File: src/rtl/keypad_scanner.sv
`timescale 1ns/1ps
// keypad_scanner: scans a 4x4 active-low matrix keypad one column at a time,
// debounces per whole scan frame and shifts accepted keys into a 4-digit register.
module keypad_scanner #(
    parameter int SCAN_DIV = 100000,
    parameter int DEBOUNCE = 4
) (
    input  logic       clk,
    input  logic       clr,
    input  logic [3:0] row,
    output logic [3:0] col,
    output logic [3:0] key,
    output logic       key_valid,
    output logic [3:0] dig1,
    output logic [3:0] dig2,
    output logic [3:0] dig3,
    output logic [3:0] dig4
);
    localparam int            PW      = (SCAN_DIV > 1) ? $clog2(SCAN_DIV) : 1;
    localparam logic [PW-1:0] PRE_MAX = PW'(SCAN_DIV - 1);
    localparam logic [PW-1:0] PRE_ONE = PW'(1);
    localparam logic [3:0]    DEB     = 4'(DEBOUNCE);

    typedef enum logic [1:0] {
        ST_IDLE    = 2'd0,
        ST_CONFIRM = 2'd1,
        ST_HELD    = 2'd2,
        ST_RELEASE = 2'd3
    } state_t;

    function automatic logic [3:0] key_map(input logic [1:0] c, input logic [1:0] r);
        logic [3:0] v;
        case ({c, r})
            4'h0:    v = 4'h1;
            4'h1:    v = 4'h4;
            4'h2:    v = 4'h7;
            4'h3:    v = 4'h0;
            4'h4:    v = 4'h2;
            4'h5:    v = 4'h5;
            4'h6:    v = 4'h8;
            4'h7:    v = 4'hF;
            4'h8:    v = 4'h3;
            4'h9:    v = 4'h6;
            4'hA:    v = 4'h9;
            4'hB:    v = 4'hE;
            4'hC:    v = 4'hA;
            4'hD:    v = 4'hB;
            4'hE:    v = 4'hC;
            4'hF:    v = 4'hD;
            default: v = 4'h0;
        endcase
        return v;
    endfunction

    logic [3:0]    r_row_meta;
    logic [3:0]    r_row_s;
    logic [PW-1:0] r_pre;
    logic [1:0]    r_c;
    logic [3:0]    r_col;
    logic          r_hit;
    logic [3:0]    r_code;
    state_t        r_state;
    state_t        w_state_nxt;
    logic [3:0]    r_cnt;
    logic [3:0]    w_cnt_nxt;
    logic [3:0]    r_cand;
    logic [3:0]    w_cand_nxt;
    logic          w_accept;
    logic [3:0]    r_key;
    logic          r_key_valid;
    logic [3:0]    r_dig1;
    logic [3:0]    r_dig2;
    logic [3:0]    r_dig3;
    logic [3:0]    r_dig4;

    logic          w_tick;
    logic          w_frame_done;
    logic          w_col_hit;
    logic [1:0]    w_row_idx;
    logic          w_acc_hit;
    logic [3:0]    w_acc_code;

    assign w_tick       = (r_pre == PRE_MAX);
    assign w_frame_done = w_tick && (r_c == 2'd3);

    // Two-flop synchronizer for the asynchronous row inputs; idle level is all ones.
    always_ff @(posedge clk) begin
        if (clr) begin
            r_row_meta <= 4'hF;
            r_row_s    <= 4'hF;
        end else begin
            r_row_meta <= row;
            r_row_s    <= r_row_meta;
        end
    end

    // Dwell prescaler and column pointer; col is registered so it moves the cycle after tick.
    always_ff @(posedge clk) begin
        if (clr) begin
            r_pre <= '0;
            r_c   <= 2'd0;
            r_col <= 4'b1110;
        end else if (w_tick) begin
            r_pre <= '0;
            r_c   <= r_c + 2'd1;
            r_col <= ~(4'b0001 << (r_c + 2'd1));
        end else begin
            r_pre <= r_pre + PRE_ONE;
            r_c   <= r_c;
            r_col <= r_col;
        end
    end

    // Lowest pressed row in the active column, merged with the frame result so far.
    // A hit from an earlier column is kept, which gives lowest-column priority.
    always_comb begin
        w_col_hit  = ~&r_row_s;
        w_row_idx  = 2'd3;
        w_acc_hit  = 1'b0;
        w_acc_code = 4'h0;
        if (!r_row_s[0]) begin
            w_row_idx = 2'd0;
        end else if (!r_row_s[1]) begin
            w_row_idx = 2'd1;
        end else if (!r_row_s[2]) begin
            w_row_idx = 2'd2;
        end else begin
            w_row_idx = 2'd3;
        end
        if ((r_c != 2'd0) && r_hit) begin
            w_acc_hit  = 1'b1;
            w_acc_code = r_code;
        end else if (w_col_hit) begin
            w_acc_hit  = 1'b1;
            w_acc_code = key_map(r_c, w_row_idx);
        end else begin
            w_acc_hit  = 1'b0;
            w_acc_code = 4'h0;
        end
    end

    // Frame accumulator, restarted by the column-0 sample.
    always_ff @(posedge clk) begin
        if (clr) begin
            r_hit  <= 1'b0;
            r_code <= 4'h0;
        end else if (w_tick) begin
            r_hit  <= w_acc_hit;
            r_code <= w_acc_code;
        end else begin
            r_hit  <= r_hit;
            r_code <= r_code;
        end
    end

    // Debounce next-state logic, evaluated only on the frame-completing tick.
    always_comb begin
        w_state_nxt = r_state;
        w_cnt_nxt   = r_cnt;
        w_cand_nxt  = r_cand;
        w_accept    = 1'b0;
        if (w_frame_done) begin
            case (r_state)
                ST_IDLE: begin
                    if (w_acc_hit) begin
                        w_cand_nxt = w_acc_code;
                        w_cnt_nxt  = 4'd1;
                        if (DEB == 4'd1) begin
                            w_accept    = 1'b1;
                            w_state_nxt = ST_HELD;
                        end else begin
                            w_state_nxt = ST_CONFIRM;
                        end
                    end else begin
                        w_state_nxt = ST_IDLE;
                    end
                end
                ST_CONFIRM: begin
                    if (w_acc_hit && (w_acc_code == r_cand)) begin
                        w_cnt_nxt = r_cnt + 4'd1;
                        if ((r_cnt + 4'd1) == DEB) begin
                            w_accept    = 1'b1;
                            w_state_nxt = ST_HELD;
                        end else begin
                            w_state_nxt = ST_CONFIRM;
                        end
                    end else begin
                        w_state_nxt = ST_IDLE;
                    end
                end
                ST_HELD: begin
                    if (w_acc_hit) begin
                        w_state_nxt = ST_HELD;
                    end else begin
                        w_cnt_nxt   = 4'd1;
                        w_state_nxt = (DEB == 4'd1) ? ST_IDLE : ST_RELEASE;
                    end
                end
                ST_RELEASE: begin
                    if (!w_acc_hit) begin
                        w_cnt_nxt   = r_cnt + 4'd1;
                        w_state_nxt = ((r_cnt + 4'd1) == DEB) ? ST_IDLE : ST_RELEASE;
                    end else begin
                        w_state_nxt = ST_HELD;
                    end
                end
                default: begin
                    w_state_nxt = ST_IDLE;
                end
            endcase
        end else begin
            w_state_nxt = r_state;
        end
    end

    // Debounce state register.
    always_ff @(posedge clk) begin
        if (clr) begin
            r_state <= ST_IDLE;
            r_cnt   <= 4'd0;
            r_cand  <= 4'h0;
        end else begin
            r_state <= w_state_nxt;
            r_cnt   <= w_cnt_nxt;
            r_cand  <= w_cand_nxt;
        end
    end

    // Accepted key output and entry register; newest digit enters on the right.
    always_ff @(posedge clk) begin
        if (clr) begin
            r_key       <= 4'h0;
            r_key_valid <= 1'b0;
            r_dig1      <= 4'h0;
            r_dig2      <= 4'h0;
            r_dig3      <= 4'h0;
            r_dig4      <= 4'h0;
        end else if (w_accept) begin
            r_key       <= w_cand_nxt;
            r_key_valid <= 1'b1;
            r_dig1      <= r_dig2;
            r_dig2      <= r_dig3;
            r_dig3      <= r_dig4;
            r_dig4      <= w_cand_nxt;
        end else begin
            r_key       <= r_key;
            r_key_valid <= 1'b0;
            r_dig1      <= r_dig1;
            r_dig2      <= r_dig2;
            r_dig3      <= r_dig3;
            r_dig4      <= r_dig4;
        end
    end

    assign col       = r_col;
    assign key       = r_key;
    assign key_valid = r_key_valid;
    assign dig1      = r_dig1;
    assign dig2      = r_dig2;
    assign dig3      = r_dig3;
    assign dig4      = r_dig4;

endmodule

File: config.mk
export PLATFORM = ihp-sg13g2
export DESIGN_NAME = keypad_scanner
export DESIGN_NICKNAME = d
export VERILOG_FILES = /design/src/rtl/keypad_scanner.sv
export SDC_FILE = /design/constraint.sdc
export NUM_CORES = 1
export LEC_CHECK = 0
export BUFFER_PORTS_ARGS = -buffer_cell sg13g2_buf_4
export CORE_ASPECT_RATIO = 0.75
export CORE_MARGIN = 22
export CORE_UTILIZATION = 59
export CTS_CLUSTER_SIZE = 4
export DETAILED_ROUTE_END_ITERATION = 8
export PLACE_DENSITY = 0.82
export REMOVE_ABC_BUFFERS = 1
export SYNTH_ARGS = -nofsm -noshare
export SYNTH_HDL_FRONTEND = slang
export SYNTH_SLANG_ARGS = --single-unit
File: constraint.sdc
create_clock -name clk -period 1.8 [get_ports clk]
set_input_delay 0.09 -clock clk [delete_from_list [all_inputs] [get_ports clk]]
set_output_delay 0.09 -clock clk [all_outputs]
set_load 0.01 [all_outputs]
Yosys cells after proc, flatten, opt, wreduce, memory -nomap -nowiden
Memories as Yosys holds them, arrays and structs flattened.
Cells that the tools add are included.

word-level totals
  register bits after elaboration = 63
  memory bits (read-only) = 64
  input bits = 6
  output and inout bits = 25
  word-level logic and storage cells = 67
  memories = 1

cells by class
  $add $sub $neg = 3
  eq/ne operators = 11
  shifts and indexed selects = 1
  multiplexer cells = 27
  bitwise logic cells = 1
  reductions and logical operators = 8

memory list
  memory           depth  bits a word  read ports  clocked after Yosys merged registers in  write ports  RTL line  RTL
  (no name shown)  16     4            1           0                                        0            33        case ({c, r})

operators by type and width
  operator                 count
  $mux W4                  9
  $add A17 B1 Y17 const B  1
  $eq A17 B17 Y1 const B   1
  $pmux W4 S4              1
  $mux W2                  6
  $mux W1                  10
  $ne A2 B2 Y1 const B     4
  $pmux W2 S4              1
  $eq A2 B2 Y1 const B     3
  $reduce_and A5 Y1        1
  $add A4 B1 Y4 const B    1
  $eq A4 B3 Y1 const B     1
  $eq A4 B4 Y1             1
  $not A4 Y4               1
  $reduce_and A4 Y1        1
  $shl A1 B2 Y4 const A    1
  $logic_and A1 B1 Y1      3
  $add A2 B1 Y2 const B    1
  $eq A2 B1 Y1 const B     1
  $logic_not A2 Y1         1
  $reduce_bool A2 Y1       1
  $reduce_or A2 Y1         1

Depth between registers and ports, before layout
Gate-level depths: netlist (run 1).
An unclocked memory read counts as a cell.

  word-level depth = 12
  gate-level depth with buffers = 12
  depth with buffers taken out = 8

Least setup slack after synthesis (run 1)
Ideal clock, no wire load.

  path kind = reg-to-reg
  start = reg r_c[0]
  end = reg r_dig4[1], in the netlist dig4[1]
  library setup time = 0.122 ns
  arrival = 1.516 ns
  required time = 1.678 ns
  setup slack = 0.162 ns
  cell stages (with the launch flop) = 12
  buffers on the path = 4
  clock period less this slack = 1.638 ns
  cell sequence = dfrbpq_1 buf_2 a22oi_1 or4_1 nand3_1 and4_1 and4_1 buf_2 and4_1 buf_8 buf_8 mux2_1

on the way
  longest elaborated chain between the ends = 8
  elaborated cells on any way between the ends = 16
  classes of those cells = 2 x eq/ne; 9 x mux; 4 x reduce/logical; 1 x memory

ends and longest elaborated chain
  what                                                  RTL line  RTL
  start, declared                                       58        logic [1:0] r_c;
  start signal, assigned                                105       r_c <= r_c + 2'd1;
  start signal, assigned                                109       r_c <= r_c;
  $mem_v2 Z16 W4 or $reduce_bool A2 Y1 (tied branches)  --
  $mux W4 or $logic_and A1 B1 Y1 (tied branches)        133, 130
  $mux W4                                               130       if ((r_c != 2'd0) && r_hit) begin
  $eq A4 B4 Y1                                          179       if (w_acc_hit && (w_acc_code == r_cand)) begin
  $logic_and A1 B1 Y1                                   179
  $mux W1                                               179
  $mux W1                                               163       case (r_state)
  $mux W1                                               162       if (w_frame_done) begin
  end signal, assigned                                  244       r_dig4 <= w_cand_nxt;
  end signal, assigned                                  251       r_dig4 <= r_dig4;
  end, declared                                         74        logic [3:0] r_dig4;

Parallel ways exist; a longest one is shown, timed or not.
A chain may end at the register's enable or synchronous reset.

Worst setup path after layout (run 1)
  start = reg r_c[0]
  end = reg r_dig3[1], in the netlist dig3[1]

on the way
  longest elaborated chain between the ends = 8
  elaborated cells on any way between the ends = 13
  classes of those cells = 2 x eq/ne; 6 x mux; 4 x reduce/logical; 1 x memory

ends and longest elaborated chain
  what                                                  RTL line  RTL
  $mem_v2 Z16 W4 or $reduce_bool A2 Y1 (tied branches)  --
  $mux W4 or $logic_and A1 B1 Y1 (tied branches)        133, 130
  $mux W4                                               130
  $eq A4 B4 Y1                                          179
  $logic_and A1 B1 Y1                                   179
  $mux W1                                               179
  $mux W1                                               163
  $mux W1 (*)                                           162
  end signal, assigned                                  243       r_dig3 <= r_dig4;
  end signal, assigned                                  250       r_dig3 <= r_dig3;
  end, declared                                         73        logic [3:0] r_dig3;

Mark *: on every way between the ends. The rest lies on a longest branch, timed or not.

==> impl_metrics.toml, run 1 <==
[cells_and_area]
drive_above_1_share = 0.1306
nets = 520
area_delta_synth_final_pct = 25.96
diodes = 0
fin_cells = 513
fillCellCount = 434

[floorplan]
start_util = 0.6230
rows = 22
die_w_um = 160.6
nWellTaps = 0
die_y_um = 131.5
core_area_sq_um = 9660
die-area_sq_um = 21120
io_pins = 31

[global_route]
grt_pass1_vias = 2900
grt_first_pass_wirelength_mm = 17.28
antenna_found_initial = 0
grt_max_degree = 17
overflow = 0
grt_usage = 0.07063

[setup_path]
crit_path_start_kind = "flip-flop"
crit_arrival_ps = 1940
cp.required_ps = 2010
critPathSlowestCell = "and4_2"
critPathMaxFanout = 8
cp-end-kind = "flip-flop"
path_buf_inv = 3
cpPeakStageDelay_ps = 270
crit_family = "simple AND/OR/NAND/NOR gates"
worstPathCellList = "o21ai_1 > buf_2 > buf_1 > o21ai_1 > a21o_1 > and4_1 > and4_1 > and4_2 > buf_1 > nand2_1 > a21oi_1"
critical_path_class = "flip-flop to flip-flop"

[sta]
max_freq_ghz = 0.5788
setup_slack_ps = 72.32
post-route-period-util = 0.9598
worstMarginPinSlew_ps = 196.4
report.final.slew_viol_count = 0
period_needed_ps = 1728
finalClockSkew_ps = 7.853
drv_fanout = 1
setup_viol = 0
slew_headroom = 0.9217
hold_violations = 0

[placement]
port_buffers = 30
gp_congestion = 0.5028
dp_slack_ps = -57.24
place_hpwl_mm = 8.128
dp.cells = 478

[synthesis]
avgSynthCellArea_sq_um = 16.27
synth_area_leaders = "dfrbpq_1 51%, nand2_1 5.8%, nor2_1 5.4%"
synth_warnings = 1
yosysSeqAreaShare = 0.5128
syn-cell-area_sq_um = 6018
synth_top_area_frac = 0.5128
ys_ff_latch = 63
ys_types = 33
synth.most_common_cell = "dfrbpq_1"
synthFlopType = "dfrbpq_1"
synth_top_area_cell = "dfrbpq_1"
synth_top_cells_by_count = "63 x dfrbpq_1, 48 x nand2_1, 45 x nor2_1"
syn_inst = 370

[clock_network]
h-tree-depth = 4
cts_inserted_buffers = 17
clock_sinks = 63
clock-root-buffer = "buf_4"
clkTransAtPathRegs_ps = 30
clk_latency_ps = 340
cts_max_path_buffers = 2
tritoncts = "built"

[detailed_routing]
routed_wl_mm = 10.61
drc = 0
via_per_inst = 5.653
vias = 2900
wire_per_inst_um = 20.68
drt_iter0_drc = 153
first_pass_iters = 4
postRouteAntennaNets = 0

[status]
violations = "fanout limit"
status = "complete, but fails checks"

[pwr]
p_leak_nw = 174.4
power_density_nw_per_um2 = 401.1
vdd_ir_drop_max_mv = 8.144

[hold_path]
hold_class = "flip-flop to flip-flop"

[job]
cap_violations = 0
[logic make-up (layout without fill, tap and decap cells)]
family,after synthesis,in the layout,share of synthesized area
XOR/XNOR,18,18,0.04341
flip-flops,63,63,0.5128
other,1,63,0.001206
multiplexers,7,7,0.02110
AO/OA/AOI/OAI,59,59,0.09733
buffers and inverters,36,117,0.05065
AND/OR/NAND/NOR,186,186,0.2735
[per-stage QoR]
stage / power (W) / TNS [ps] / utilization / area [sq um] / hold WS (ps)
6_report: 0.003040 / 0 / 0.7847 / 7581 / 284.4
5_1_grt: 0.003126 / -70.52 / 0.7847 / 7581 / 280.1
4_1_cts: 0.003057 / 0 / 0.7750 / 7486 / 279.3
3_5_place_dp: 0.002002 / -391.9 / 0.7226 / 6980 / 263.1
3_3_place_gp: 0.001999 / 0 / 0.7226 / 6980 / 250.8
2_1_floorplan: 0.001966 / -3536 / - / 6223 / 142.7
[registers in the layout (all words and copies together), names as in the netlist]
| signal | flops |
|---|---|
| dig4 | 4 |
| dig2 | 4 |
| dig1 | 4 |
| r_c | 2 |
| r_code | 4 |
| col | 4 |
| r_row_meta | 4 |
| r_row_s | 4 |
| r_cnt | 4 |
| r_pre | 17 |
| r_hit | 1 |
| key_valid | 1 |
| dig3 | 4 |
| r_cand | 4 |
| r_state | 2 |
[metal layers]
metal | routed length, um | track usage | up-vias
Metal1 | - | - | 1528
Metal2 | 5624 | 0.1718 | 1304
Metal3 | 4731 | 0.1169 | 68
Metal4 | 254 | 0 | 0
Metal5 | 0 | 0 | -
[repair_timing]
item	CTS	global route
endpoints found under the setup margin	13	20
hold buffers	5	0
pin swaps	3	5
resized for setup	2	8
hold endpoints to repair	7	0
setup buffers	3	9
[layout by cell type, fill, tap and decap left out, types with 12 or more instances in the layout]
cell / Yosys / routed
nor2_1: 45 / 45
nand3_1: 12 / 12
buf_8: 2 / 17
or2_1: 13 / 13
a21oi_1: 29 / 29
dfrbpq_1: 63 / 61
buf_4: 3 / 31
nand2_1: 48 / 48
tiehi: 1 / 63
o21ai_1: 14 / 14
buf_1: 15 / 43
[power by group]
group	internal [W]	switching, W
sequential	0.00188	0.00000688
combinational	0.0000443	0.0000649
clock	0.000670	0.000371
total	0.00260	0.000443
[area by class of cell]
cell class	count	area (sq um)	area share
flip-flops and latches	63	3090	0.4076
clock inverters	1	5.443	0.0007180
multi-input cells	270	2640	0.3483
tie cells	63	457.2	0.06032
clock buffers	17	391.9	0.05170
inverters	11	61.69	0.008138
repair buffers	88	934.4	0.1233
[path summary, 6_finish.rpt]
kind                  from    endpoint  slack [ps]  cells after the start
max                 r_c[0]     dig3[1]          70                     11
min          r_row_meta[3]  r_row_s[3]         280                      1
max reg2reg         r_c[0]     dig3[1]          70                     11
min reg2reg  r_row_meta[3]  r_row_s[3]         280                      1
(Power assumes the default switching activity.)
==> inputs of run 2 (changes only) <==
--- a/config.mk
+++ b/config.mk
@@ -5,11 +5,11 @@
 export SDC_FILE = /design/constraint.sdc
 export NUM_CORES = 1
 export LEC_CHECK = 0
+export ABC_CLOCK_PERIOD_IN_PS = 1600
 export BUFFER_PORTS_ARGS = -buffer_cell sg13g2_buf_4
 export CORE_ASPECT_RATIO = 0.75
 export CORE_MARGIN = 22
 export CORE_UTILIZATION = 59
-export CTS_CLUSTER_SIZE = 4
 export DETAILED_ROUTE_END_ITERATION = 8
 export PLACE_DENSITY = 0.82
 export REMOVE_ABC_BUFFERS = 1
==> constraint.sdc (replaced) <==
create_clock -name clk -period 1.6 [get_ports clk]
set_input_delay 0.08 -clock clk [delete_from_list [all_inputs] [get_ports clk]]
set_output_delay 0.08 -clock clk [all_outputs]
set_load 0.01 [all_outputs]
==> impl_metrics.toml, run 2 (synthesized netlist as in run 1, its figures left out) <==
[sta]
worstMarginPinSlew_ps = 256.4
max_freq_ghz = 0.5998
period_needed_ps = 1667
drv_fanout = 1
slew_headroom = 0.8978
hold_violations = 0
setup_slack_ps = -67.15
report.final.slew_viol_count = 0
rsz0062_at_grt = "yes"
setup_viol = 20
post-route-period-util = 1.042
hold_ws_ps = 25.18
finalClockSkew_ps = 3.681

[status]
status = "complete, but fails checks"
violations = "fanout limit, setup timing"

[clock_network]
cts_max_path_buffers = 2
clock-root-buffer = "buf_4"
tritoncts = "built"
cts_inserted_buffers = 17
clock_sinks = 63
clk_latency_ps = 330
h-tree-depth = 4
clkTransAtPathRegs_ps = 30

[pwr]
p_int_w = 0.002932
power_switching_w = 0.0005246
power_density_nw_per_um2 = 433.5
swShare = 0.1518
clkPwrFrac = 0.344
combPwrFrac = 0.042
p_seq_frac = 0.615
p_leak_nw = 162.3
vdd_ir_drop_max_mv = 5.483

[floorplan]
rows = 22
die_y_um = 131.5
start_util = 0.6230
core_area_sq_um = 9660
die-area_sq_um = 21120
die_w_um = 160.6
io_pins = 31
nWellTaps = 0

[cells_and_area]
mostFrequentLayoutCell = "tiehi"
diodes = 0
drive_above_1_share = 0.2019
postLayoutCellArea_sq_um = 7974
mostFrequentLayoutCells = "63 x tiehi, 57 x dfrbpq_1, 57 x buf_1"
fillCellCount = 376
regMostFlops = "r_pre"
final_core_util = 0.8255
largest_reg_flops = 17
nets = 542
area_delta_synth_final_pct = 32.50

[detailed_routing]
via_per_inst = 5.664
wl_metal4_um = 684
first_pass_iters = 4
drc = 0
routed_wl_mm = 12.38
routedLengthmetal2_mm = 6.436
wire_per_inst_um = 23.15
drt_iter0_drc = 186
wl_metal3_mm = 5.222
postRouteAntennaNets = 0
vias = 3030

[placement]
gp_congestion = 0.5080
dp_slack_ps = -58.85
place_hpwl_mm = 8.851
port_buffers = 30
post_dp_cell_area_sq_um = 7196

[setup_path]
r2r-end = "dig4[0]"
r2r_cells = 9
cp-end-kind = "flip-flop"
crit_arrival_ps = 1880
rrSetupSlack_ps = -70
crit_path_start_kind = "flip-flop"
critical_path_class = "flip-flop to flip-flop"
rr_startpoint = "r_c[0]"
cp.required_ps = 1820
critPathMaxFanout = 8

[global_route]
grt_usage = 0.07821
overflow = 0
grt_first_pass_wirelength_mm = 18.79
grt_max_degree = 17
antenna_found_initial = 0
grt_pass1_vias = 3096

[hold_path]
hold_path.startpoint = "clr"
min_to = "dig4[1]"
hold_class = "primary input to flip-flop"
hold_depth = 3

[job]
cap_violations = 0
## run 2: worst max path at each step
stage	startpoint	to	slack [ps]	cells past startpoint
floorplan	r_pre[0]	dig4[0]	-440	6
CTS	r_c[1]	dig1[0]	-3	10
finish	r_c[0]	dig4[0]	-70	9
detailed placement	r_c[1]	dig3[2]	-60	11
global route	r_hit	r_cnt[2]	-130	10
global placement	r_c[1]	r_cnt[2]	10	10
## run 2: cell type report
class	instances	area, sq um	share of cell area
multi-input combinational	270	2762	0.3463
timing repair buffer	110	1201	0.1506
clock buffer	17	391.9	0.04915
sequential	63	3097	0.3884
clock inverter	1	5.443	0.0006826
tie	63	457.2	0.05734
inverter	11	59.88	0.007509
## run 2: layer usage
metal / GRT usage / share of wire
Metal5: 0 / 0.0032
Metal4: 0 / 0.055
Metal3: 0.1237 / 0.42
Metal2: 0.1978 / 0.52
## run 2: through the flow
step	instances	total power [W]	TNS, ps
global placement	504	0.002259	0
detailed placement	504	0.002264	-425.9
CTS	528	0.003465	-2.632
finish	535	0.003457	-871.9
floorplan	407	0.002212	-8196
global route	535	0.003548	-2183
## run 2: critical path, cell delays in order (launching register included)
cell      delay (ps)
dfrbpq_2         220
o21ai_1          120
buf_2            150
nand2_2           70
or4_1            210
nand4_1           70
and4_1           190
and4_2           250
buf_8            120
mux2_1           150
## run 2: power groups by stage
stage / combinational, W / clock, W / sequential (W)
2_1_floorplan: 0.0000676 / 0 / 0.00214
5_1_grt: 0.000158 / 0.00127 / 0.00212
4_1_cts: 0.000129 / 0.00121 / 0.00212
6_report: 0.000144 / 0.00119 / 0.00213
3_5_place_dp: 0.000121 / 0 / 0.00214
3_3_place_gp: 0.000117 / 0 / 0.00214
## run 2: timing repair
| item | in CTS | in global routing |
|---|---|---|
| pin swaps | 3 | 31 |
| hold buffers | 5 | 0 |
| setup buffers | 1 | 7 |
| gates resized for setup | 7 | 44 |
| hold endpoints to repair | 5 | 0 |
| setup endpoints to repair | 19 | 26 |
==> inputs of run 3 (changes only) <==
--- a/config.mk
+++ b/config.mk
@@ -5,11 +5,12 @@
 export SDC_FILE = /design/constraint.sdc
 export NUM_CORES = 1
 export LEC_CHECK = 0
-export ABC_CLOCK_PERIOD_IN_PS = 1600
+export ABC_CLOCK_PERIOD_IN_PS = 1700
 export BUFFER_PORTS_ARGS = -buffer_cell sg13g2_buf_4
 export CORE_ASPECT_RATIO = 0.75
-export CORE_MARGIN = 22
+export CORE_MARGIN = 24
 export CORE_UTILIZATION = 59
+export CTS_BUF_LIST = sg13g2_buf_16
 export DETAILED_ROUTE_END_ITERATION = 8
 export PLACE_DENSITY = 0.82
 export REMOVE_ABC_BUFFERS = 1
==> constraint.sdc (replaced) <==
create_clock -name clk -period 1.7 [get_ports clk]
set_input_delay 0.085 -clock clk [delete_from_list [all_inputs] [get_ports clk]]
set_output_delay 0.085 -clock clk [all_outputs]
set_load 0.01 [all_outputs]
==> impl_metrics.toml, run 3 (synthesized netlist as in run 1, its figures left out) <==
[sta]
hold_violations = 0
setup_slack_ps = 93.80
max_freq_ghz = 0.6226
report.final.slew_viol_count = 0
setup_viol = 0
finalClockSkew_ps = 6.942
drv_fanout = 1
period_needed_ps = 1606
slew_headroom = 0.9070
post-route-period-util = 0.9448
worstMarginPinSlew_ps = 233.2
rsz0062_at_grt = "yes"

[setup_path]
critPathMaxFanout = 4
critical_path_class = "flip-flop to flip-flop"
rr_startpoint = "r_pre[10]"
crit_arrival_ps = 1700
worstPathCellList = "and2_1 > nand4_1 > nor4_2 > buf_2 > and3_1 > nand4_1 > buf_2 > a22oi_1 > nor2_2 > mux2_1"
cp.required_ps = 1790
crit_path_start_kind = "flip-flop"
r2r_cells = 10
critPathSlowestCell = "nor4_2"
r2r-end = "dig4[3]"
cp-end-kind = "flip-flop"
rrSetupSlack_ps = 90
cpPeakStageDelay_ps = 210

[cells_and_area]
area_delta_synth_final_pct = 31.78
drive_above_1_share = 0.1773
fillCellCount = 353
mostFrequentLayoutCells = "63 x tiehi, 54 x dfrbpq_1, 48 x nand2_1"
fin_cells = 502
mostFrequentLayoutCell = "tiehi"
regMostFlops = "r_pre"
diodes = 0
largest_reg_flops = 17
nets = 509

[hold_path]
min_to = "r_row_meta[2]"
hold_class = "primary input to flip-flop"
hold_depth = 2
hold_path.startpoint = "row[2]"

[clock_network]
clock_sinks = 63
clkTransAtPathRegs_ps = 20
clk_latency_ps = 210
cts_max_path_buffers = 2
clock-root-buffer = "buf_16"
ctsHoldBuffers = 0
tritoncts = "built"
cts_inserted_buffers = 17
h-tree-depth = 4

[pwr]
swShare = 0.1445
combPwrFrac = 0.027
power_density_nw_per_um2 = 513.2
clkPwrFrac = 0.480
p_seq_frac = 0.493
p_leak_nw = 173.8
power_switching_w = 0.0005881
vdd_ir_drop_max_mv = 6.725
p_int_w = 0.003482

[floorplan]
io_pins = 31
nWellTaps = 0
die_y_um = 135.5
die_w_um = 164.6
core_area_sq_um = 9660
die-area_sq_um = 22300
rows = 22
start_util = 0.6230

[placement]
port_buffers = 30
gp_congestion = 0.4780
dp.cells = 475
dp_slack_ps = -65.70
place_hpwl_mm = 8.262

[global_route]
antenna_found_initial = 0
grt_pass1_vias = 2812
overflow = 0
grt_usage = 0.07020
grt_max_degree = 17
grt_first_pass_wirelength_mm = 17.53

[detailed_routing]
postRouteAntennaNets = 0
drc = 0
routedLengthmetal2_mm = 6.090
routed_wl_mm = 11.07
wl_metal4_um = 482
wire_per_inst_um = 22.05
via_per_inst = 5.701
drt_iter0_drc = 219
first_pass_iters = 4
vias = 2862
wl_metal3_mm = 4.452

[status]
violations = "fanout limit"
status = "complete, but fails checks"

[job]
cap_violations = 0
==> run 3: routing by layer <==
layer	share of wire	global-route usage	vias to the layer above
Metal1	-	-	1506
Metal2	0.55	0.1860	1260
Metal3	0.40	0.1022	93
Metal4	0.044	0.003103	3
Metal5	0.0037	0	-
==> run 3: cell type report <==
cell class              count  area (sq um)  area share
repair buffers             77         863.7      0.1089
clock inverters             1         5.443   0.0006863
tie cells                  63         457.2     0.05765
flip-flops and latches     63          3103      0.3912
multi-input cells         270          2669      0.3365
clock buffers              17         771.1     0.09723
inverters                  11         61.69    0.007779
==> run 3: repair_timing <==
action | in CTS | in global routing
setup buffers | 1 | 8
pin swaps | 2 | 12
gates resized for setup | 2 | 36
setup endpoints to repair | 10 | 31
==> run 3: power groups by stage <==
stage	Sequential, W	Combinational [W]	Clock, W
3_5_place_dp	0.00202	0.000100	0
5_1_grt	0.00201	0.000124	0.00204
3_3_place_gp	0.00202	0.0000980	0
2_1_floorplan	0.00202	0.0000636	0
6_report	0.00201	0.000111	0.00195
4_1_cts	0.00201	0.000102	0.00197
==> run 3: worst max path at each step <==
stage                         end  slack, ps  cells past startpoint      start
final                     dig4[3]         90                     10  r_pre[10]
after global routing      dig4[3]        -50                     10  r_pre[10]
after CTS                 dig4[3]         20                      9     r_c[1]
after detailed placement  dig2[1]        -70                     10     r_c[1]
after global placement    dig2[0]         50                     10     r_c[0]
after floorplan           dig4[0]       -340                      6   r_pre[0]
==> run 3: per-stage QoR <==
step | hold WS, ps | power (W) | area [sq um] | TNS [ps] | util
detailed placement | 265.3 | 0.002119 | 6960 | -331.7 | 0.7205
CTS | 41.13 | 0.004082 | 7747 | 0 | 0.8020
global route | 34.78 | 0.004171 | 7931 | -108.8 | 0.8210
finish | 53.59 | 0.004070 | 7931 | 0 | 0.8210
floorplan | 137.7 | 0.002082 | 6223 | -5709 | -
global placement | 265.0 | 0.002116 | 6960 | 0 | 0.7205
==> run 3: worst max-delay path: cells and delay by family (launching register included) <==
| family | cells | cell delay [ps] |
|---|---|---|
| and+or+nand+nor | 6 | 770 |
| muxes | 1 | 120 |
| buffers and inverters | 2 | 270 |
| DFF | 1 | 180 |
| AOI/OAI and AO/OA | 1 | 130 |
